Note: the PDK is modified. The flow below ran on IHP SG13G2 with a modified .lib file, in which the cells' delays, pin capacitances and power were randomly rescaled. The results are therefore not those of the original IHP SG13G2. The other PDK files (.lef, .gds, wire RC) are unchanged.

[src/rtl/fetch_pkg.sv]
// Shared types and constants for the instruction-fetch sequencer and its
// address checker.
package fetch_pkg;

    typedef enum logic [1:0] {
        ST_IDLE  = 2'd0,
        ST_RUN   = 2'd1,
        ST_HALT  = 2'd2,
        ST_FAULT = 2'd3
    } fetch_state_t;

    // What the RUN state does with the current cycle.
    typedef enum logic [2:0] {
        ACT_NONE  = 3'd0,
        ACT_FETCH = 3'd1,
        ACT_HOLD  = 3'd2,
        ACT_HALT  = 3'd3,
        ACT_FAULT = 3'd4
    } fetch_act_t;

    localparam int unsigned INSTR_BYTES     = 4;
    localparam logic [3:0]  DEFAULT_HALT_OP = 4'b1111;
    localparam int          OP_HI           = 31;
    localparam int          OP_LO           = 28;

    function automatic logic word_aligned(input logic [31:0] addr);
        return addr[1:0] == 2'b00;
    endfunction

endpackage

[src/rtl/fetch_addr_chk.sv]
// Combinational legality check for a word fetch address against a memory
// of MEM_BYTES bytes.
module fetch_addr_chk
    import fetch_pkg::*;
#(
    parameter int unsigned MEM_BYTES = 32
) (
    input  logic [31:0] fa,
    output logic        illegal
);

    localparam logic [31:0] LAST_WORD = 32'(MEM_BYTES - INSTR_BYTES);

    // A wrapped PC lands far above LAST_WORD, so this also catches wrap.
    assign illegal = !word_aligned(fa) || (fa > LAST_WORD);

endmodule

[src/rtl/fetch_ctrl.sv]
// IF-stage fetch sequencer: owns the PC, issues one word fetch per cycle,
// honours stall/redirect, and stops on HALT or an illegal fetch address.
module fetch_ctrl
    import fetch_pkg::*;
#(
    parameter logic [31:0] RESET_PC  = 32'h0,
    parameter int unsigned MEM_BYTES = 32,
    parameter logic [3:0]  HALT_OP   = DEFAULT_HALT_OP
) (
    input  logic        clk,
    input  logic        rst,
    input  logic        start,
    input  logic        stall,
    input  logic        redirect,
    input  logic [31:0] redirect_pc,
    input  logic [31:0] instr,
    output logic        im_en,
    output logic [31:0] im_addr,
    output logic [31:0] if_pc,
    output logic        if_valid,
    output logic        halted,
    output logic        fault,
    output logic [31:0] fault_addr
);

    generate
        if ((MEM_BYTES % INSTR_BYTES) != 0 || MEM_BYTES == 0) begin : g_bad_size
            $error("fetch_ctrl: MEM_BYTES must be a non-zero multiple of 4");
        end
    endgenerate

    fetch_state_t state, state_next;
    fetch_act_t   act;
    logic [31:0]  pc;
    logic [31:0]  fa;
    logic         illegal;
    logic         halt_seen;
    logic         unused_instr_bits;

    assign fa        = redirect ? redirect_pc : pc;
    assign halt_seen = if_valid && (instr[OP_HI:OP_LO] == HALT_OP);
    assign unused_instr_bits = ^instr[OP_LO-1:0];

    fetch_addr_chk #(
        .MEM_BYTES(MEM_BYTES)
    ) u_addr_chk (
        .fa     (fa),
        .illegal(illegal)
    );

    always_ff @(posedge clk or posedge rst) begin
        if (rst) begin
            state <= ST_IDLE;
        end else begin
            state <= state_next;
        end
    end

    // Redirect outranks HALT: a HALT sitting in IF during a taken branch is wrong-path.
    always_comb begin
        act        = ACT_NONE;
        state_next = state;
        case (state)
            ST_IDLE: begin
                if (start) begin
                    state_next = ST_RUN;
                end
            end
            ST_RUN: begin
                if (illegal) begin
                    act        = ACT_FAULT;
                    state_next = ST_FAULT;
                end else if (redirect) begin
                    act = ACT_FETCH;
                end else if (halt_seen && !stall) begin
                    act        = ACT_HALT;
                    state_next = ST_HALT;
                end else if (stall) begin
                    act = ACT_HOLD;
                end else begin
                    act = ACT_FETCH;
                end
            end
            default: begin
                state_next = state;
            end
        endcase
    end

    always_comb begin
        im_en   = (act == ACT_FETCH);
        im_addr = (state == ST_RUN) ? fa : pc;
        halted  = (state == ST_HALT);
        fault   = (state == ST_FAULT);
    end

    // IF/ID tag: PC and liveness of the word memory returns next cycle.
    always_ff @(posedge clk or posedge rst) begin
        if (rst) begin
            pc         <= RESET_PC;
            if_pc      <= 32'h0;
            if_valid   <= 1'b0;
            fault_addr <= 32'h0;
        end else begin
            case (act)
                ACT_FETCH: begin
                    pc       <= fa + 32'(INSTR_BYTES);
                    if_pc    <= fa;
                    if_valid <= 1'b1;
                end
                ACT_HALT: begin
                    if_valid <= 1'b0;
                end
                ACT_FAULT: begin
                    fault_addr <= fa;
                    if_valid   <= 1'b0;
                end
                default: begin
                    pc       <= pc;
                    if_valid <= if_valid;
                end
            endcase
        end
    end

endmodule

[config.mk]
export PLATFORM = ihp-sg13g2
export DESIGN_NAME = fetch_ctrl
export DESIGN_NICKNAME = d
export VERILOG_FILES = /design/src/rtl/fetch_pkg.sv /design/src/rtl/fetch_addr_chk.sv /design/src/rtl/fetch_ctrl.sv
export SDC_FILE = /design/constraint.sdc
export NUM_CORES = 1
export LEC_CHECK = 0
export BUFFER_PORTS_ARGS = -buffer_cell sg13g2_buf_1
export CAP_MARGIN = 20
export CORE_MARGIN = 20
export CORE_UTILIZATION = 35
export CTS_CLUSTER_SIZE = 5
export DETAILED_ROUTE_END_ITERATION = 10
export LIB_FILES = /design/modified/sg13g2_stdcell_typ_1p20V_25C.lib
export MAX_ROUTING_LAYER = Metal4
export SYNTH_ARGS = -nofsm -noshare
export SYNTH_HDL_FRONTEND = slang
export SYNTH_SLANG_ARGS = --single-unit
[constraint.sdc]
create_clock -name clk -period 1.85 [get_ports clk]
set_input_delay 0.185 -clock clk [delete_from_list [all_inputs] [get_ports clk]]
set_output_delay 0.185 -clock clk [all_outputs]
set_load 0.005 [all_outputs]
[ihp-sg13g2_excerpts/config.mk]
# From ihp-sg13g2/config.mk (excerpt)
# The design's config.mk overrides what is set with ?=.
export DONT_USE_CELLS += \
sg13g2_lgcp_1 \
sg13g2_sighold \
sg13g2_slgcp_1 \
sg13g2_dfrbp_2
export IO_PLACER_V ?= Metal2
export IO_PLACER_H ?= Metal3
export CORE_MARGIN ?= 17.5
export PLACE_DENSITY ?= 0.65
export MIN_ROUTING_LAYER    ?= Metal2
export MAX_ROUTING_LAYER    ?= Metal5
[ihp-sg13g2_excerpts/tech.lef]
# From ihp-sg13g2/lef/sg13g2_tech.lef (excerpt)
LAYER Metal1
  TYPE ROUTING ;
  DIRECTION HORIZONTAL ;
  PITCH 0.42 ;
  WIDTH 0.16 ;
END Metal1
LAYER Metal2
  TYPE ROUTING ;
  DIRECTION VERTICAL ;
  PITCH 0.48 ;
  WIDTH 0.20 ;
END Metal2
LAYER Metal3
  TYPE ROUTING ;
  DIRECTION HORIZONTAL ;
  PITCH 0.42 ;
  WIDTH 0.20 ;
END Metal3
LAYER Metal4
  TYPE ROUTING ;
  DIRECTION VERTICAL ;
  PITCH 0.48 ;
  WIDTH 0.20 ;
END Metal4
LAYER Metal5
  TYPE ROUTING ;
  DIRECTION HORIZONTAL ;
  PITCH 0.42 ;
  WIDTH 0.20 ;
END Metal5
# From ihp-sg13g2/lef/sg13g2_stdcell.lef (excerpt)
SITE CoreSite
  CLASS CORE ;
  SIZE 0.48 BY 3.78 ;
END CoreSite
[ihp-sg13g2_excerpts/setRC.tcl]
# From ihp-sg13g2/setRC.tcl (excerpt)
# Resistance in kohm and capacitance in pF, per um of wire. Final timing uses extracted values instead.
set_layer_rc -layer Metal2 -resistance 2.53519E-03 -capacitance 1.69121E-04
set_layer_rc -layer Metal3 -resistance 1.54329E-03 -capacitance 1.82832E-04
set_layer_rc -layer Metal4 -resistance 6.31424E-04 -capacitance 1.66454E-04
set_layer_rc -layer Metal5 -resistance 6.84051E-04 -capacitance 8.57431E-05
set_wire_rc -signal -resistance 2.07259E-03 -capacitance 1.73072E-04
set_wire_rc -clock -resistance 2.48603E-03 -capacitance 1.44812E-04
[ihp-sg13g2_excerpts/modified/cells.lib]
/* modified .lib (not the original values) */
/* An excerpt, not the whole library; the values are the modified ones that the flow read. Cells:
   for some kinds of gate, the type with the most instances after synthesis (run 1). It also covers
   part of the worst setup path after synthesis (run 1). Some of that path's arcs have their delay
   table, with only the index points near the path's slews and loads. Of an arc's conditions, only
   those that set its delay on the path are kept. The other tables are samples, cut to their first
   index points. Other cells, attributes and tables are omitted. */
/* /design/modified/sg13g2_stdcell_typ_1p20V_25C.lib (modified) */
library (sg13g2_stdcell_typ_1p20V_25C) {
  delay_model : table_lookup;
  capacitive_load_unit (1,pf);
  leakage_power_unit : "1pW";
  time_unit : "1ns";
  voltage_unit : "1V";
  nom_voltage : 1.2;
  power_lut_template (POWER_7x7ds1) {
    variable_1 : input_transition_time;
    variable_2 : total_output_net_capacitance;
  }
  lu_table_template (TIMING_DELAY_7x7ds1) {
    variable_1 : input_net_transition;
    variable_2 : total_output_net_capacitance;
  }
  power_lut_template (passive_POWER_7x1ds1) {
    variable_1 : input_transition_time;
  }
  cell (sg13g2_a21oi_1) {
    area : 9.072;
    cell_leakage_power : 116.767;
    pin (Y) {
      direction : "output";
      function : "!((A1*A2)+B1)";
      timing () {
        related_pin : "B1";
        timing_sense : negative_unate;
        timing_type : combinational;
        when : "(A1 * !A2)";
        cell_fall (TIMING_DELAY_7x7ds1) {
          index_1 ("0.0186, 0.0966");
          index_2 ("0.001, 0.0234");
          values ( \
            "0.0164732, 0.0550213", \
            "0.0325959, 0.089187" \
          );
        }
      }
    }
    pin (A1) {
      direction : "input";
      capacitance : 0.00256183;
    }
    pin (A2) {
      direction : "input";
      capacitance : 0.00259207;
    }
    pin (B1) {
      direction : "input";
      capacitance : 0.00244655;
    }
  }
  cell (sg13g2_and4_1) {
    area : 14.5152;
    cell_leakage_power : 200.52;
    pin (X) {
      direction : "output";
      function : "(A*B*C*D)";
      timing () {
        related_pin : "A";
        timing_sense : positive_unate;
        timing_type : combinational;
        cell_rise (TIMING_DELAY_7x7ds1) {
          index_1 ("0.0186, 0.0966");
          index_2 ("0.001, 0.0234, 0.039");
          values ( \
            "0.13654, 0.23598, 0.290662", \
            "0.172632, 0.272896, 0.32748" \
          );
        }
      }
    }
    pin (A) {
      direction : "input";
      capacitance : 0.00225128;
    }
    pin (B) {
      direction : "input";
      capacitance : 0.002371;
    }
    pin (C) {
      direction : "input";
      capacitance : 0.00236663;
    }
    pin (D) {
      direction : "input";
      capacitance : 0.00237419;
    }
  }
  cell (sg13g2_buf_1) {
    area : 7.2576;
    cell_leakage_power : 125.761;
    pin (X) {
      direction : "output";
      function : "A";
    }
    pin (A) {
      direction : "input";
      capacitance : 0.00181071;
    }
  }
  cell (sg13g2_buf_2) {
    area : 9.072;
    pin (X) {
      direction : "output";
      function : "A";
      timing () {
        related_pin : "A";
        timing_sense : positive_unate;
        timing_type : combinational;
        cell_rise (TIMING_DELAY_7x7ds1) {
          index_1 ("0.0186, 0.0966");
          index_2 ("0.001, 0.0468, 0.078");
          values ( \
            "0.0364444, 0.0820313, 0.110479", \
            "0.0607805, 0.10707, 0.135486" \
          );
        }
      }
    }
    pin (A) {
      direction : "input";
      capacitance : 0.00209541;
    }
  }
  cell (sg13g2_buf_4) {
    area : 14.5152;
    pin (X) {
      direction : "output";
      function : "A";
      timing () {
        related_pin : "A";
        timing_sense : positive_unate;
        timing_type : combinational;
        cell_rise (TIMING_DELAY_7x7ds1) {
          index_1 ("0.0186, 0.0966");
          index_2 ("0.001, 0.0936, 0.156");
          values ( \
            "0.0460608, 0.0952068, 0.123821", \
            "0.0731653, 0.12308, 0.151546" \
          );
        }
      }
    }
    pin (A) {
      direction : "input";
      capacitance : 0.00296172;
    }
  }
  cell (sg13g2_buf_8) {
    area : 23.5872;
    pin (X) {
      direction : "output";
      function : "A";
      timing () {
        related_pin : "A";
        timing_sense : positive_unate;
        timing_type : combinational;
        cell_fall (TIMING_DELAY_7x7ds1) {
          index_1 ("0.0186, 0.0966, 0.174");
          index_2 ("0.001, 0.1872, 0.312");
          values ( \
            "0.0409765, 0.0835796, 0.106796", \
            "0.0651287, 0.108518, 0.131774", \
            "0.0812091, 0.126005, 0.149271" \
          );
        }
      }
    }
    pin (A) {
      direction : "input";
      capacitance : 0.00685262;
    }
  }
  cell (sg13g2_dfrbpq_1) {
    area : 48.9888;
    cell_leakage_power : 714.722;
    pin (Q) {
      direction : "output";
      function : "IQ";
      timing () {
        related_pin : "CLK";
        timing_sense : non_unate;
        timing_type : rising_edge;
        cell_rise (TIMING_DELAY_7x7ds1) {
          index_1 ("0.0186, 0.0966");
          index_2 ("0.001, 0.0234");
          values ( \
            "0.14537, 0.206047", \
            "0.180311, 0.241523" \
          );
        }
      }
    }
    pin (CLK) {
      direction : "input";
      capacitance : 0.00218805;
      internal_power () {
        rise_power (passive_POWER_7x1ds1) {
          index_1 ("0.0186, 0.0966, 0.174");
          values ( \
            "0.0149132, 0.0143917, 0.0144273" \
          );
        }
      }
    }
    pin (D) {
      direction : "input";
      capacitance : 0.0011215;
    }
    pin (RESET_B) {
      direction : "input";
      capacitance : 0.00401846;
    }
    ff (IQ,IQN) {
      clear : "RESET_B'";
      clocked_on : "CLK";
      next_state : "D";
    }
  }
  cell (sg13g2_inv_1) {
    area : 5.4432;
    cell_leakage_power : 95.1348;
    pin (Y) {
      direction : "output";
      function : "!(A)";
      timing () {
        related_pin : "A";
        timing_sense : negative_unate;
        timing_type : combinational;
        cell_rise (TIMING_DELAY_7x7ds1) {
          index_1 ("0.0186, 0.0966, 0.174");
          index_2 ("0.001, 0.0234, 0.039");
          values ( \
            "0.0217986, 0.0899907, 0.135825", \
            "0.0422234, 0.135022, 0.182683", \
            "0.0524269, 0.170692, 0.223911" \
          );
        }
      }
    }
    pin (A) {
      direction : "input";
      capacitance : 0.00226529;
    }
  }
  cell (sg13g2_mux2_1) {
    area : 18.144;
    cell_leakage_power : 268.51;
    pin (X) {
      direction : "output";
      function : "(!S*A0)+(S*A1)";
      timing () {
        related_pin : "A0";
        timing_sense : positive_unate;
        timing_type : combinational;
        cell_rise (TIMING_DELAY_7x7ds1) {
          index_1 ("0.0186, 0.0966");
          index_2 ("0.001, 0.0234, 0.039");
          values ( \
            "0.0489904, 0.092782, 0.120308", \
            "0.0710123, 0.11501, 0.142596" \
          );
        }
      }
      internal_power () {
        related_pin : "S";
        rise_power (POWER_7x7ds1) {
          index_1 ("0.0186, 0.0966, 0.174");
          index_2 ("0.001, 0.0234, 0.039");
          values ( \
            "0.0127075, 0.0132403, 0.0132788", \
            "0.0125796, 0.0130854, 0.0131672", \
            "0.0125359, 0.0129426, 0.0130289" \
          );
        }
      }
    }
    pin (A0) {
      direction : "input";
      capacitance : 0.002002;
    }
    pin (A1) {
      direction : "input";
      capacitance : 0.00207692;
    }
    pin (S) {
      direction : "input";
      capacitance : 0.00363622;
    }
  }
  cell (sg13g2_nand2b_1) {
    area : 9.072;
    cell_leakage_power : 131.19;
    pin (Y) {
      direction : "output";
      function : "!(!A_N*B)";
      timing () {
        related_pin : "A_N";
        timing_sense : positive_unate;
        timing_type : combinational;
        cell_rise (TIMING_DELAY_7x7ds1) {
          index_1 ("0.0186, 0.0966, 0.174");
          index_2 ("0.001, 0.0234, 0.039");
          values ( \
            "0.0453182, 0.10228, 0.140143", \
            "0.0743338, 0.131792, 0.169818", \
            "0.0926333, 0.150617, 0.188583" \
          );
        }
      }
    }
    pin (A_N) {
      direction : "input";
      capacitance : 0.00165921;
    }
    pin (B) {
      direction : "input";
      capacitance : 0.00223877;
    }
  }
  cell (sg13g2_nor2b_1) {
    area : 9.072;
    cell_leakage_power : 240.977;
    pin (Y) {
      direction : "output";
      function : "!(A+!B_N)";
      internal_power () {
        related_pin : "B_N";
        rise_power (POWER_7x7ds1) {
          index_1 ("0.0186, 0.0966");
          index_2 ("0.001, 0.0234");
          values ( \
            "0.00392926, 0.00407988", \
            "0.00383953, 0.00403233" \
          );
        }
      }
    }
    pin (A) {
      direction : "input";
      capacitance : 0.00274807;
    }
    pin (B_N) {
      direction : "input";
      capacitance : 0.00212997;
    }
  }
  cell (sg13g2_nor4_2) {
    area : 21.7728;
    pin (Y) {
      direction : "output";
      function : "!(A+B+C+D)";
      timing () {
        related_pin : "B";
        timing_sense : negative_unate;
        timing_type : combinational;
        cell_rise (TIMING_DELAY_7x7ds1) {
          index_1 ("0.0186, 0.0966, 0.174");
          index_2 ("0.001, 0.0468, 0.078");
          values ( \
            "0.101082, 0.362149, 0.537437", \
            "0.125183, 0.387513, 0.563151", \
            "0.14087, 0.407685, 0.583695" \
          );
        }
      }
      timing () {
        related_pin : "C";
        timing_sense : negative_unate;
        timing_type : combinational;
        cell_rise (TIMING_DELAY_7x7ds1) {
          index_1 ("0.0186, 0.0966, 0.174");
          index_2 ("0.001, 0.0468, 0.078");
          values ( \
            "0.0869151, 0.348181, 0.523401", \
            "0.109407, 0.372998, 0.548748", \
            "0.124526, 0.396071, 0.572048" \
          );
        }
      }
    }
    pin (A) {
      direction : "input";
      capacitance : 0.00541335;
    }
    pin (B) {
      direction : "input";
      capacitance : 0.00537413;
    }
    pin (C) {
      direction : "input";
      capacitance : 0.00533174;
    }
    pin (D) {
      direction : "input";
      capacitance : 0.00520193;
    }
  }
  cell (sg13g2_o21ai_1) {
    area : 9.072;
    cell_leakage_power : 127.906;
    pin (Y) {
      direction : "output";
      function : "!((A1+A2)*B1)";
      timing () {
        related_pin : "A1";
        timing_sense : negative_unate;
        timing_type : combinational;
        cell_rise (TIMING_DELAY_7x7ds1) {
          index_1 ("0.0186, 0.0966, 0.174");
          index_2 ("0.001, 0.0234");
          values ( \
            "0.043447, 0.145358", \
            "0.0619764, 0.166421", \
            "0.0740246, 0.184447" \
          );
        }
      }
    }
    pin (A1) {
      direction : "input";
      capacitance : 0.00310183;
    }
    pin (A2) {
      direction : "input";
      capacitance : 0.00307335;
    }
    pin (B1) {
      direction : "input";
      capacitance : 0.00295286;
    }
  }
  cell (sg13g2_or3_1) {
    area : 12.7008;
    pin (X) {
      direction : "output";
      function : "(A+B+C)";
      timing () {
        related_pin : "C";
        timing_sense : positive_unate;
        timing_type : combinational;
        cell_fall (TIMING_DELAY_7x7ds1) {
          index_1 ("0.0186, 0.0966");
          index_2 ("0.001, 0.0234, 0.039");
          values ( \
            "0.12503, 0.20797, 0.250602", \
            "0.156849, 0.24051, 0.282807" \
          );
        }
      }
    }
    pin (A) {
      direction : "input";
      capacitance : 0.0022051;
    }
    pin (B) {
      direction : "input";
      capacitance : 0.00214849;
    }
    pin (C) {
      direction : "input";
      capacitance : 0.00204262;
    }
  }
  cell (sg13g2_or4_1) {
    area : 14.5152;
    cell_leakage_power : 214.709;
    pin (X) {
      direction : "output";
      function : "(A+B+C+D)";
    }
    pin (A) {
      direction : "input";
      capacitance : 0.00219967;
    }
    pin (B) {
      direction : "input";
      capacitance : 0.00212258;
    }
    pin (C) {
      direction : "input";
      capacitance : 0.00209473;
    }
    pin (D) {
      direction : "input";
      capacitance : 0.00202495;
    }
  }
  cell (sg13g2_xnor2_1) {
    area : 14.5152;
    cell_leakage_power : 307.732;
    pin (Y) {
      direction : "output";
      function : "!(A^B)";
      timing () {
        related_pin : "A";
        timing_sense : non_unate;
        timing_type : combinational;
        cell_rise (TIMING_DELAY_7x7ds1) {
          index_1 ("0.0186, 0.0966, 0.174");
          index_2 ("0.001, 0.0234, 0.039");
          values ( \
            "0.0473246, 0.162181, 0.240422", \
            "0.0712859, 0.190167, 0.268725", \
            "0.0861711, 0.214339, 0.293575" \
          );
        }
      }
    }
    pin (A) {
      direction : "input";
      capacitance : 0.00528448;
    }
    pin (B) {
      direction : "input";
      capacitance : 0.00478301;
    }
  }
}
# results with the modified .lib
# Cells and area after synthesis (run 1), for the excerpt's cell types
# synth_cell_usage
cell	count	area_um2
dfrbpq_1	97	4751.9
nor2b_1	82	743.9
o21ai_1	54	489.9
mux2_1	50	907.2
a21oi_1	36	326.6
buf_1	18	130.6
nand2b_1	12	108.9
nor4_2	9	196.0
buf_2	6	54.4
buf_4	4	58.1
inv_1	4	21.8
buf_8	2	47.2
and4_1	1	14.5
or4_1	1	14.5
xnor2_1	1	14.5
or3_1	1	12.7
other types (13)	42	408.1
all cells	420	8300.7

# Slew, load and delay along the worst setup path after synthesis (run 1)
# No wires, ideal clock.
# synth_path_start
path_type	input port to output port
input_arrival_ns	0.1850
# synth_path_arcs
cell	arc	edge_in_out	in_slew_ns	fanout	load_pF	arc_delay_ns
buf_8	A -> X	fall -> fall	0.0000	8	0.0227	0.0402
nor4_2	B -> Y	fall -> rise	0.0153	1	0.0025	0.1086
a21oi_1	B1 -> Y	rise -> fall	0.0817	2	0.0073	0.0444
or3_1	C -> X	fall -> fall	0.0478	2	0.0104	0.1718
nor4_2	C -> Y	fall -> rise	0.0626	1	0.0021	0.1061
buf_2	A -> X	rise -> rise	0.0803	8	0.0219	0.0768
buf_4	A -> X	rise -> rise	0.0373	10	0.0298	0.0679
# synth_capture
t_arrival_ns	0.8008
t_required_ns	1.6650
path_slack_ns	0.8642

# results with the modified .lib
==> results of run 1 <==
-- cell families (layout without fill, tap and decap cells) --
family,after synthesis,after routing,share of synthesized area
buffers and inverters,34,232,0.03760
and+or+nand+nor,139,139,0.1679
DFF,97,97,0.5725
muxes,50,50,0.1093
AOI/OAI and AO/OA,99,99,0.1110
xor gates and xnor gates,1,1,0.001749
-- metal layers --
metal | up-vias | part of all wire | track usage
Metal5 | - | 0 | -
Metal4 | 0 | 0.010 | 0
Metal3 | 40 | 0.46 | 0.1157
Metal2 | 1652 | 0.53 | 0.1644
Metal1 | 1924 | - | -
-- how the worst min path moves through the flow --
| stage | from | end | slack [ns] | cells past startpoint |
|---|---|---|---|---|
| global placement | fault_addr[21] | fault_addr[21] | 0.23 | 2 |
| CTS | redirect_pc[7] | fault_addr[7] | 0.16 | 3 |
| detailed placement | fault_addr[18] | fault_addr[18] | 0.23 | 2 |
| global route | redirect_pc[9] | fault_addr[9] | 0.16 | 3 |
| finish | redirect_pc[9] | fault_addr[9] | 0.18 | 3 |
| floorplan | fault_addr[0] | fault_addr[0] | 0.23 | 2 |
-- state kept, by name, indices dropped and copies added, names as in the netlist --
| register | flops |
|---|---|
| fault_addr | 32 |
| pc | 30 |
| if_pc | 32 |
| if_valid | 1 |
| state | 2 |
-- area by class of cell --
type | instances | area, um^2 | area share
clock buffers | 17 | 749.3 | 0.07299
clock inverters | 15 | 81.65 | 0.007953
inverters | 4 | 21.77 | 0.002121
multi-input cells | 289 | 3237 | 0.3153
flip-flops and latches | 97 | 4752 | 0.4629
repair buffers | 196 | 1424 | 0.1387
-- cell usage in the layout (no fill, tap or decap), types with 2 or more instances in the layout --
cell type / netlist / routed
buf_1: 18 / 195
dfrbpq_1: 97 / 97
nor2b_1: 82 / 82
o21ai_1: 54 / 54
mux2_1: 50 / 50
a21oi_1: 36 / 36
inv_1: 4 / 19
buf_16: 0 / 16
nand2b_1: 12 / 12
nor4_2: 9 / 9
nand2_1: 9 / 9
nor2_1: 8 / 8
nor4_1: 5 / 5
a22oi_1: 5 / 5
a21o_1: 4 / 4
nand4_1: 2 / 2
nor3_1: 2 / 2
nand3b_1: 2 / 2
-- power breakdown --
part           total, W  switching (W)  internal, W
clock           0.00210       0.000553      0.00155
sequential      0.00396      0.0000198      0.00394
combinational  0.000217       0.000116     0.000101
-- worst max-delay path, cell delays in order, from the launching register on --
cell      delay (ns)
dfrbpq_1        0.18
nor4_2          0.16
nand4_1         0.11
mux2_1          0.13
nor4_2          0.27
buf_1           0.13
buf_1           0.10
buf_1           0.11
o21ai_1         0.05
o21ai_1         0.03
-- stage by stage --
| step | total power, W | utilization | hold WS, ns | instances |
|---|---|---|---|---|
| 6_report | 0.006282 | 0.4420 | 0.1777 | 618 |
| 5_1_grt | 0.006439 | 0.4420 | 0.1572 | 618 |
| 4_1_cts | 0.006324 | 0.4420 | 0.1637 | 618 |
| 3_5_place_dp | 0.004204 | 0.4063 | 0.2309 | 586 |
| 3_3_place_gp | 0.004197 | 0.4063 | 0.2276 | 586 |
| 2_1_floorplan | 0.004090 | - | 0.2293 | 420 |
==> qor.txt, run 1 <==
Final instance area: 10270 um^2
DIE AREA: 37640 um^2
Clock Latency Late Sink: 0.17 ns
Critical register-to-register path startpoint: pc[12]
First-pass GRT wire length: 28.71 mm
Worst Reg-to-Reg Cells: 9
Ports: 169
Max-Cap Viols: 0
Post-DP Area: 9435 um^2
Root Driver: buf_8
Final period util: 0.7529
Clk sinks: 97
Final Hold Viols: 0
ANT cells: 0
H-tree levels: 4
RSZ-0062 raised after global routing: no
Ratio of cells with drive above 1 in the final layout: 0.04693
Total leakage power: 1540 nW
Largest net degree at the start of global routing: 17
Synthesized instance count: 420
Post-place setup slack: 0.3385 ns
Maximum clock frequency: 0.7180 GHz
Tapcells: 0
Max-slew violation count: 0
Min-Delay Path Class: in -> reg
Critical Path RT: 1.89 ns
Worst setup path class: reg -> reg
Clk_skew: 0.01151 ns
Outcome: finished with violations
Max FO, Critical Path: 7
Minimum clock period: 1.393 ns
IO Port Bufs: 140
Ys Warns: 1
Clock Pin Slew Worst Setup and Hold Paths: 0.02 ns
Setup slack, reg-to-reg: 0.46 ns
Row count: 40
Worst setup SP type: flop
Max-fanout violation count: 1
Starting density of the core: 0.3574
WL Metal2: 9.782 mm
Worst Max-Slew Pin Slew: 0.2952 ns
Vias in the first global route: 3989
Via count: 3616
Mapped Area: 8301 um^2
GR Overflow Total: 0
Slew HR: 0.8823
Synth top area share: 0.5725
Sequential element share of the synthesized area: 0.5725
Num CTS Buffers: 17
WL/cell: 30.02 um
Fill count: 1409
Yosys top cell by area: dfrbpq_1
Metal3 wire length: 8.582 mm
Die Ht: 194 um
Clock Path Buffers: 2
Total GRT Usage: 0.09529
Via/cell ratio: 5.851
Number of routed nets with antenna violations: 0
Critical path endpoint category: flop
Worst Path Arrival: 1.44 ns
RePlAce Congestion: 0.6999
Cell variety after synth: 29
Initial antenna violation count: 0
Crit path launch: pc[12]
CTS tree: done
Initial DRT Pass Iterations: 4
Post-CTS Resized: 0
Synth top cells by count: dfrbpq_1 (97), nor2b_1 (82), o21ai_1 (54)
Worst R2R End: fault_addr[18]
Worst setup path endpoint: fault_addr[18]
Failing checks: max-fanout violations
Final setup vio count: 0
Drt drc: 0
Synth-to-Final Area Change: 23.67%
Synth Register Bits: 97
WL final: 18.55 mm
Peak supply drop: 0.005983 V
Most numerous cell in the Yosys netlist: dfrbpq_1
Setup TNS: 0 ns
Post-synth top flop: dfrbpq_1
Drt initial violations: 165
Setup ws final: 0.4572 ns
Area contributors post-synth: dfrbpq_1 (57%), mux2_1 (11%), nor2b_1 (9.0%)
Post-cts hold buffer count: 0
Core area: 23220 um^2
DP HPWL: 15.22 mm
PD cells: 611.9 nW/um^2
Die W: 194 um
Postcts setup bufs: 0
Syn nets: 489
Final net count: 674
WL Metal4: 188 um
Mean area per synthesized cell: 19.76 um^2
Power figures use the tool's default switching activity.
==> run 2, diff against run 1 <==
==> constraint.sdc (replaced) <==
create_clock -name clk -period 1.28 [get_ports clk]
set_input_delay 0.128 -clock clk [delete_from_list [all_inputs] [get_ports clk]]
set_output_delay 0.128 -clock clk [all_outputs]
set_load 0.005 [all_outputs]
# results with the modified .lib
==> run 2 against run 1 <==
Against the previous run: the run still ends with max-fanout violations unresolved; first-iteration DRC count down 28%; final area increased by 1.9%; routed wire length rose by 0.92%; via count increased by 0.44%; utilization is 0.84 points higher; non-clock buffer count is 18 higher; combinational power rose by 48%; sequential power up 45%; critical path type is now reg -> out; largest power group unchanged.
==> qor.txt, run 2 (synthesis gave the netlist of run 1 again) <==
Outcome: finished with violations (unchanged)
Failing checks: max-fanout violations (unchanged)
Die W: 194 um (unchanged)
WL/cell: 29.44 um (was 30.02 um)
ANT cells: 0 (unchanged)
Clock Pin Slew Worst Setup and Hold Paths: 0.02 ns (about the same)
Vias in the first global route: 3879 (was 3989)
Fin cells: 636 (was 618)
Clk sinks: 97 (unchanged)
Setup ws final: 0.06234 ns (was 0.4572 ns)
Synth-to-Final Area Change: 26.01% (was 23.67%)
GR Util Metal4: 0.0008404 (was 0)
H-tree levels: 4 (unchanged)
Clock Latency Late Sink: 0.17 ns (about the same)
Post-place setup slack: 0.03868 ns (was 0.3385 ns)
Reg power frac: 0.631 (about the same)
Most Used Layer, Global Route: Metal2 (unchanged)
Max-Cap Viols: 0 (unchanged)
DP HPWL: 15.02 mm (was 15.22 mm)
Metal3 global-route usage: 0.1168 (was 0.1157)
Final period util: 0.9513
WL final: 18.73 mm (was 18.55 mm)
Min-Delay Path Class: in -> reg (unchanged)
Num CTS Buffers: 17 (unchanged)
Clk_skew: 0.01355 ns (was 0.01151 ns)
Core area: 23220 um^2 (unchanged)
Total leakage power: 1527 nW (was 1540 nW)
Total GRT Usage: 0.09466 (was 0.09529)
RePlAce Congestion: 0.6783 (was 0.6999)
Reg area: 4763 um^2 (was 4752 um^2)
First-pass GRT wire length: 28.27 mm (was 28.71 mm)
Via/cell ratio: 5.711 (was 5.851)
Root Driver: buf_8 (unchanged)
PD cells: 868.1 nW/um^2 (was 611.9 nW/um^2)
Max-fanout violation count: 1 (unchanged)
Peak supply drop: 0.007441 V (was 0.005983 V)
Critical path endpoint category: output pin (was flop)
Critical Path RT: 1.15 ns (was 1.89 ns)
Clock power frac: 0.334 (was 0.335)
Metal2 GRT Util: 0.1600 (was 0.1644)
Initial DRT Pass Iterations: 4 (unchanged)
Gate power share: 0.035 (about the same)
Starting density of the core: 0.3574 (unchanged)
Post-cts hold buffer count: 0 (unchanged)
Most frequent cells in the layout: buf_1 (205), dfrbpq_1 (91), nor2b_1 (81) (was buf_1 (195), dfrbpq_1 (97), nor2b_1 (82))
Ratio of cells with drive above 1 in the final layout: 0.07547 (was 0.04693)
CTS tree: done (unchanged)
DIE AREA: 37640 um^2 (unchanged)
Slew HR: 0.9332 (was 0.8823)
Pint: 0.008088 W (was 0.005592 W)
Final net count: 692 (was 674)
Ports: 169 (unchanged)
Max-slew violation count: 0 (unchanged)
Die Ht: 194 um (unchanged)
Sw Share: 0.1091 (was 0.1096)
Worst Max-Slew Pin Slew: 0.1675 ns (was 0.2952 ns)
Max FO, Critical Path: 8 (was 7)
GR Overflow Total: 0 (unchanged)
Fill count: 1387 (was 1409)
Clock Path Buffers: 2 (unchanged)
Final Hold Viols: 0 (unchanged)
Setup TNS: 0 ns (unchanged)
Drt drc: 0 (unchanged)
RSZ-0062 raised after global routing: yes (was no)
Worst setup SP type: flop (unchanged)
IO Port Bufs: 140 (unchanged)
NetSw: 0.0009910 W (was 0.0006888 W)
Row count: 40 (unchanged)
Largest net degree at the start of global routing: 17 (unchanged)
Initial antenna violation count: 0 (unchanged)
Minimum clock period: 1.218 ns
Maximum clock frequency: 0.8212 GHz
Largest regs: fault_addr: 32 flops, if_pc: 32 flops, pc: 30 flops (unchanged)
Via count: 3632 (was 3616)
Total placed cells including tap cells: 597 (was 586)
Tapcells: 0 (unchanged)
Worst Path Arrival: 1.09 ns (was 1.44 ns)
Final setup vio count: 0 (unchanged)
Number of routed nets with antenna violations: 0 (unchanged)
Multi-input gate area: 3259 um^2 (was 3237 um^2)
Drt initial violations: 119 (was 165)
Commonest non-fill, non-tap cell in the layout: buf_1 (unchanged)
Worst setup path class: reg -> out (was reg -> reg)
[run 2: cell types whose count changed in the layout (fill, tap and decap cells not counted), moves of 6 or more]
cell / delta
buf_1: +10
buf_2: +7
dfrbpq_1: -6
dfrbpq_2: +6
[run 2: path summary, 6_finish.rpt]
kind,start,slack [ns],to,depth (start not counted)
worst max-delay path,pc[14],0.06,im_en,8
worst min-delay path,redirect_pc[19],0.12,fault_addr[19],3
worst max register to register,pc[14],0.08,fault_addr[31],9
worst min register to register,fault_addr[17],0.23,fault_addr[17],2
max in group asynchronous,rst,0.70,fault_addr[9],5
min in group asynchronous,rst,0.16,fault_addr[2],2
[run 2: power groups by stage]
| stage | Sequential, W | Clock (W) | Combinational, W |
|---|---|---|---|
| after detailed placement | 0.00576 | 0 | 0.000322 |
| after CTS | 0.00573 | 0.00309 | 0.000326 |
| after floorplan | 0.00575 | 0 | 0.000148 |
| after global placement | 0.00575 | 0 | 0.000317 |
| after global routing | 0.00573 | 0.00320 | 0.000364 |
| final | 0.00573 | 0.00303 | 0.000321 |
[run 2: timing repair]
action                                  4_1_cts  5_1_grt
gates resized for setup                       0       15
hold endpoints to repair                      0        0
setup buffers                                 2        5
pin swaps                                     3        4
endpoints found under the setup margin        1       31
[run 2: metal layers]
metal	up-vias	routed length, um
Metal4	0	184
Metal1	1957	-
Metal2	1642	9767
Metal5	-	0
Metal3	33	8773
[run 2: layout make-up]
cell class,count,area share
clock inverter,15,0.007806
inverter,4,0.002255
clock buffer,17,0.07164
timing repair buffer,214,0.1514
sequential,97,0.4553
multi-input combinational,289,0.3115
[run 2: metrics by stage]
stage | power (W) | cell area (um^2) | hold WS, ns | util
2_1_floorplan | 0.005901 | 8303 | 0.2290 | -
3_3_place_gp | 0.006068 | 9526 | 0.2286 | 0.4102
3_5_place_dp | 0.006077 | 9526 | 0.2326 | 0.4102
4_1_cts | 0.009145 | 10370 | 0.1057 | 0.4466
5_1_grt | 0.009301 | 10460 | 0.09120 | 0.4504
6_report | 0.009081 | 10460 | 0.1215 | 0.4504
[run 2: worst max-delay path: stages (launching register included)]
cell      delay [ns]
dfrbpq_2        0.17
nor4_2          0.17
nand4_1         0.11
mux2_2          0.10
buf_2           0.05
nor4_2          0.15
buf_2           0.08
buf_8           0.05
buf_2           0.04
==> run 3, diff against run 2 <==
--- a/config.mk
+++ b/config.mk
@@ -5,12 +5,12 @@
 export SDC_FILE = /design/constraint.sdc
 export NUM_CORES = 1
 export LEC_CHECK = 0
-export BUFFER_PORTS_ARGS = -buffer_cell sg13g2_buf_1
 export CAP_MARGIN = 20
 export CORE_MARGIN = 20
 export CORE_UTILIZATION = 35
 export CTS_CLUSTER_SIZE = 5
 export DETAILED_ROUTE_END_ITERATION = 10
+export DONT_BUFFER_PORTS = 1
 export LIB_FILES = /design/modified/sg13g2_stdcell_typ_1p20V_25C.lib
 export MAX_ROUTING_LAYER = Metal4
 export SYNTH_ARGS = -nofsm -noshare
==> constraint.sdc (replaced) <==
create_clock -name clk -period 1.1 [get_ports clk]
set_input_delay 0.11 -clock clk [delete_from_list [all_inputs] [get_ports clk]]
set_output_delay 0.11 -clock clk [all_outputs]
set_load 0.005 [all_outputs]
# results with the modified .lib
==> run 3 against run 2 <==
Against the previous run: the flow finishes with violations (max-fanout violations, negative setup slack); utilization decreased by 2.2 points; hold slack lost 0.068 ns; sequential power rose by 17%.
==> qor.txt, run 3 (synthesis gave the netlist of run 1 again) <==
Ratio of cells with drive above 1 in the final layout: 0.1288 (was 0.07547)
CP Cell Sequence: nor4_2 > nand4_1 > mux2_1 > buf_2 > nor4_2 > buf_2 > buf_8 > buf_8 (was nor4_2 > nand4_1 > mux2_2 > buf_2 > nor4_2 > buf_2 > buf_8 > buf_2)
Largest net degree at the start of global routing: 81 (was 17)
Peak supply drop: 0.008107 V (was 0.007441 V)
Max-slew violation count: 0 (unchanged)
Core Util, Final: 0.4286 (was 0.4504)
GR Overflow Total: 0 (unchanged)
Number of routed nets with antenna violations: 0 (unchanged)
Synth-to-Final Area Change: 19.91% (was 26.01%)
Failing checks: max-fanout violations, negative setup slack (was max-fanout violations)
Row count: 40 (unchanged)
Clk sinks: 97 (unchanged)
Gate power share: 0.021 (was 0.035)
Num CTS Buffers: 17 (unchanged)
NetSw: 0.001078 W (was 0.0009910 W)
Post-DP Area: 8617 um^2 (was 9526 um^2)
Setup ws final: -0.04282 ns (was 0.06234 ns)
Clock Latency Late Sink: 0.17 ns (about the same)
Clock Path Buffers: 2 (unchanged)
Total GRT Usage: 0.09251 (was 0.09466)
Max FO, Critical Path: 2 (was 8)
Drt drc: 0 (unchanged)
Max stage delay on crit path: 0.17 ns (about the same)
Final Hold Viols: 0 (unchanged)
Largest regs: fault_addr: 32 flops, if_pc: 32 flops, pc: 30 flops (unchanged)
Setup TNS: -0.2362 ns (was 0 ns)
Minimum clock period: 1.143 ns
Slew HR: 0.9415 (was 0.9332)
Max-Cap Viols: 0 (unchanged)
Worst setup path class: reg -> out (unchanged)
Total leakage power: 1608 nW (was 1527 nW)
Starting density of the core: 0.3574 (unchanged)
Post-cts hold buffer count: 0 (unchanged)
Fin cells: 528 (was 636)
First-pass GRT wire length: 27.25 mm (was 28.27 mm)
Clk_skew: 0.003901 ns (was 0.01355 ns)
CP max stage cell: dfrbpq_2 (unchanged)
Die W: 194 um (unchanged)
Outcome: finished with violations (unchanged)
Critical Path RT: 0.99 ns (was 1.15 ns)
H-tree levels: 4 (unchanged)
Critical path endpoint category: output pin (unchanged)
Max-fanout violation count: 1 (unchanged)
Via/cell ratio: 6.199 (was 5.711)
Tapcells: 0 (unchanged)
Die Ht: 194 um (unchanged)
Clock Pin Slew Worst Setup and Hold Paths: 0.02 ns (about the same)
Initial antenna violation count: 0 (unchanged)
Clock power frac: 0.338 (was 0.334)
Min-Delay Path Class: in -> reg (unchanged)
Via count: 3273 (was 3632)
Core area: 23220 um^2 (unchanged)
Pint: 0.009348 W (was 0.008088 W)
PD cells: 1048 nW/um^2 (was 868.1 nW/um^2)
Final setup vio count: 20 (was 0)
Sw Share: 0.1034 (was 0.1091)
CTS tree: done (unchanged)
ANT cells: 0 (unchanged)
Reg power frac: 0.642 (was 0.631)
Final period util: 1.039
DP HPWL: 14.63 mm (was 15.02 mm)
DIE AREA: 37640 um^2 (unchanged)
RePlAce Congestion: 0.6755 (was 0.6783)
Root Driver: buf_8 (unchanged)
Final instance area: 9954 um^2 (was 10460 um^2)
IO Port Bufs: 0 (was 140)
Fill count: 1374 (was 1387)
RSZ-0062 raised after global routing: yes (unchanged)
Maximum clock frequency: 0.8750 GHz
Worst setup SP type: flop (unchanged)
Worst Max-Slew Pin Slew: 0.1467 ns (was 0.1675 ns)
Final net count: 584 (was 692)
WL/cell: 35.09 um (was 29.44 um)
Post-layout power: 0.01043 W (was 0.009081 W)
Drt initial violations: 109 (was 119)
Vias in the first global route: 3485 (was 3879)
Most frequent cells in the layout: dfrbpq_1 (94), nor2b_1 (80), buf_1 (79) (was buf_1 (205), dfrbpq_1 (91), nor2b_1 (81))
WL final: 18.53 mm (was 18.73 mm)
Total placed cells including tap cells: 471 (was 597)
Initial DRT Pass Iterations: 4 (unchanged)
Commonest non-fill, non-tap cell in the layout: dfrbpq_1 (was buf_1)
Worst Path Arrival: 1.03 ns (was 1.09 ns)
Ports: 169 (unchanged)
run 3: cell count changes in the layout (fill, tap and decap cells not counted), moves of 2 or more:
cell and delta:
buf_2 +4, buf_1 -126, dfrbpq_1 +3, a21oi_1 -3, buf_8 +13, dfrbpq_2 -3
nand2_2 +2, a21oi_2 +3, nand2_1 -2
run 3: cell type report:
class | count | area, um^2 | area share
flip-flops and latches | 97 | 4757 | 0.4779
clock inverters | 15 | 81.65 | 0.008203
clock buffers | 17 | 749.3 | 0.07528
repair buffers | 106 | 1058 | 0.1063
inverters | 4 | 23.59 | 0.002370
multi-input cells | 289 | 3284 | 0.3299
run 3: worst max-delay path, delay by kind of cell, from the launching register on:
family                 cells  cell delay [ns]
AND/OR/NAND/NOR            3             0.40
flip-flops                 1             0.17
buffers and inverters      4             0.22
multiplexers               1             0.09
run 3: power by group through the flow:
stage | clock network (W) | logic, W | registers, W
floorplan | 0 | 0.000172 | 0.00670
global placement | 0 | 0.000197 | 0.00673
detailed placement | 0 | 0.000202 | 0.00673
CTS | 0.00358 | 0.000211 | 0.00670
global route | 0.00370 | 0.000240 | 0.00671
finish | 0.00352 | 0.000215 | 0.00669
run 3: worst paths after layout:
path | startpoint | endpoint | slack [ns] | cells past startpoint
worst max-delay path | pc[12] | im_en | -0.04 | 8
worst min-delay path | redirect_pc[19] | fault_addr[19] | 0.05 | 2
worst max register to register | pc[12] | if_pc[1] | -0.03 | 10
worst min register to register | fault_addr[9] | fault_addr[9] | 0.25 | 2
max in group asynchronous | rst | pc[20] | 0.67 | 3
min in group asynchronous | rst | if_pc[25] | 0.14 | 1
run 3: repair_timing:
action | in CTS | in global routing
gates resized for setup | 23 | 33
pin swaps | 7 | 6
endpoints found under the hold margin | 0 | 0
endpoints found under the setup margin | 70 | 124
setup buffers | 19 | 11
run 3: per-layer routing:
layer / wire (um) / GRT usage / vias to the layer above
Metal5: 0 / - / -
Metal4: 77 / 0 / 0
Metal3: 8867 / 0.1158 / 31
Metal2: 9583 / 0.1551 / 1499
Metal1: - / - / 1743
run 3: through the flow:
stage | hold slack, ns | worst slack [ns]
2_1_floorplan | 0.2110 | 0.09757
3_3_place_gp | 0.2180 | -0.02676
3_5_place_dp | 0.2203 | -0.03485
4_1_cts | 0.03735 | -0.06619
5_1_grt | 0.04227 | -0.1339
6_report | 0.05312 | -0.04282
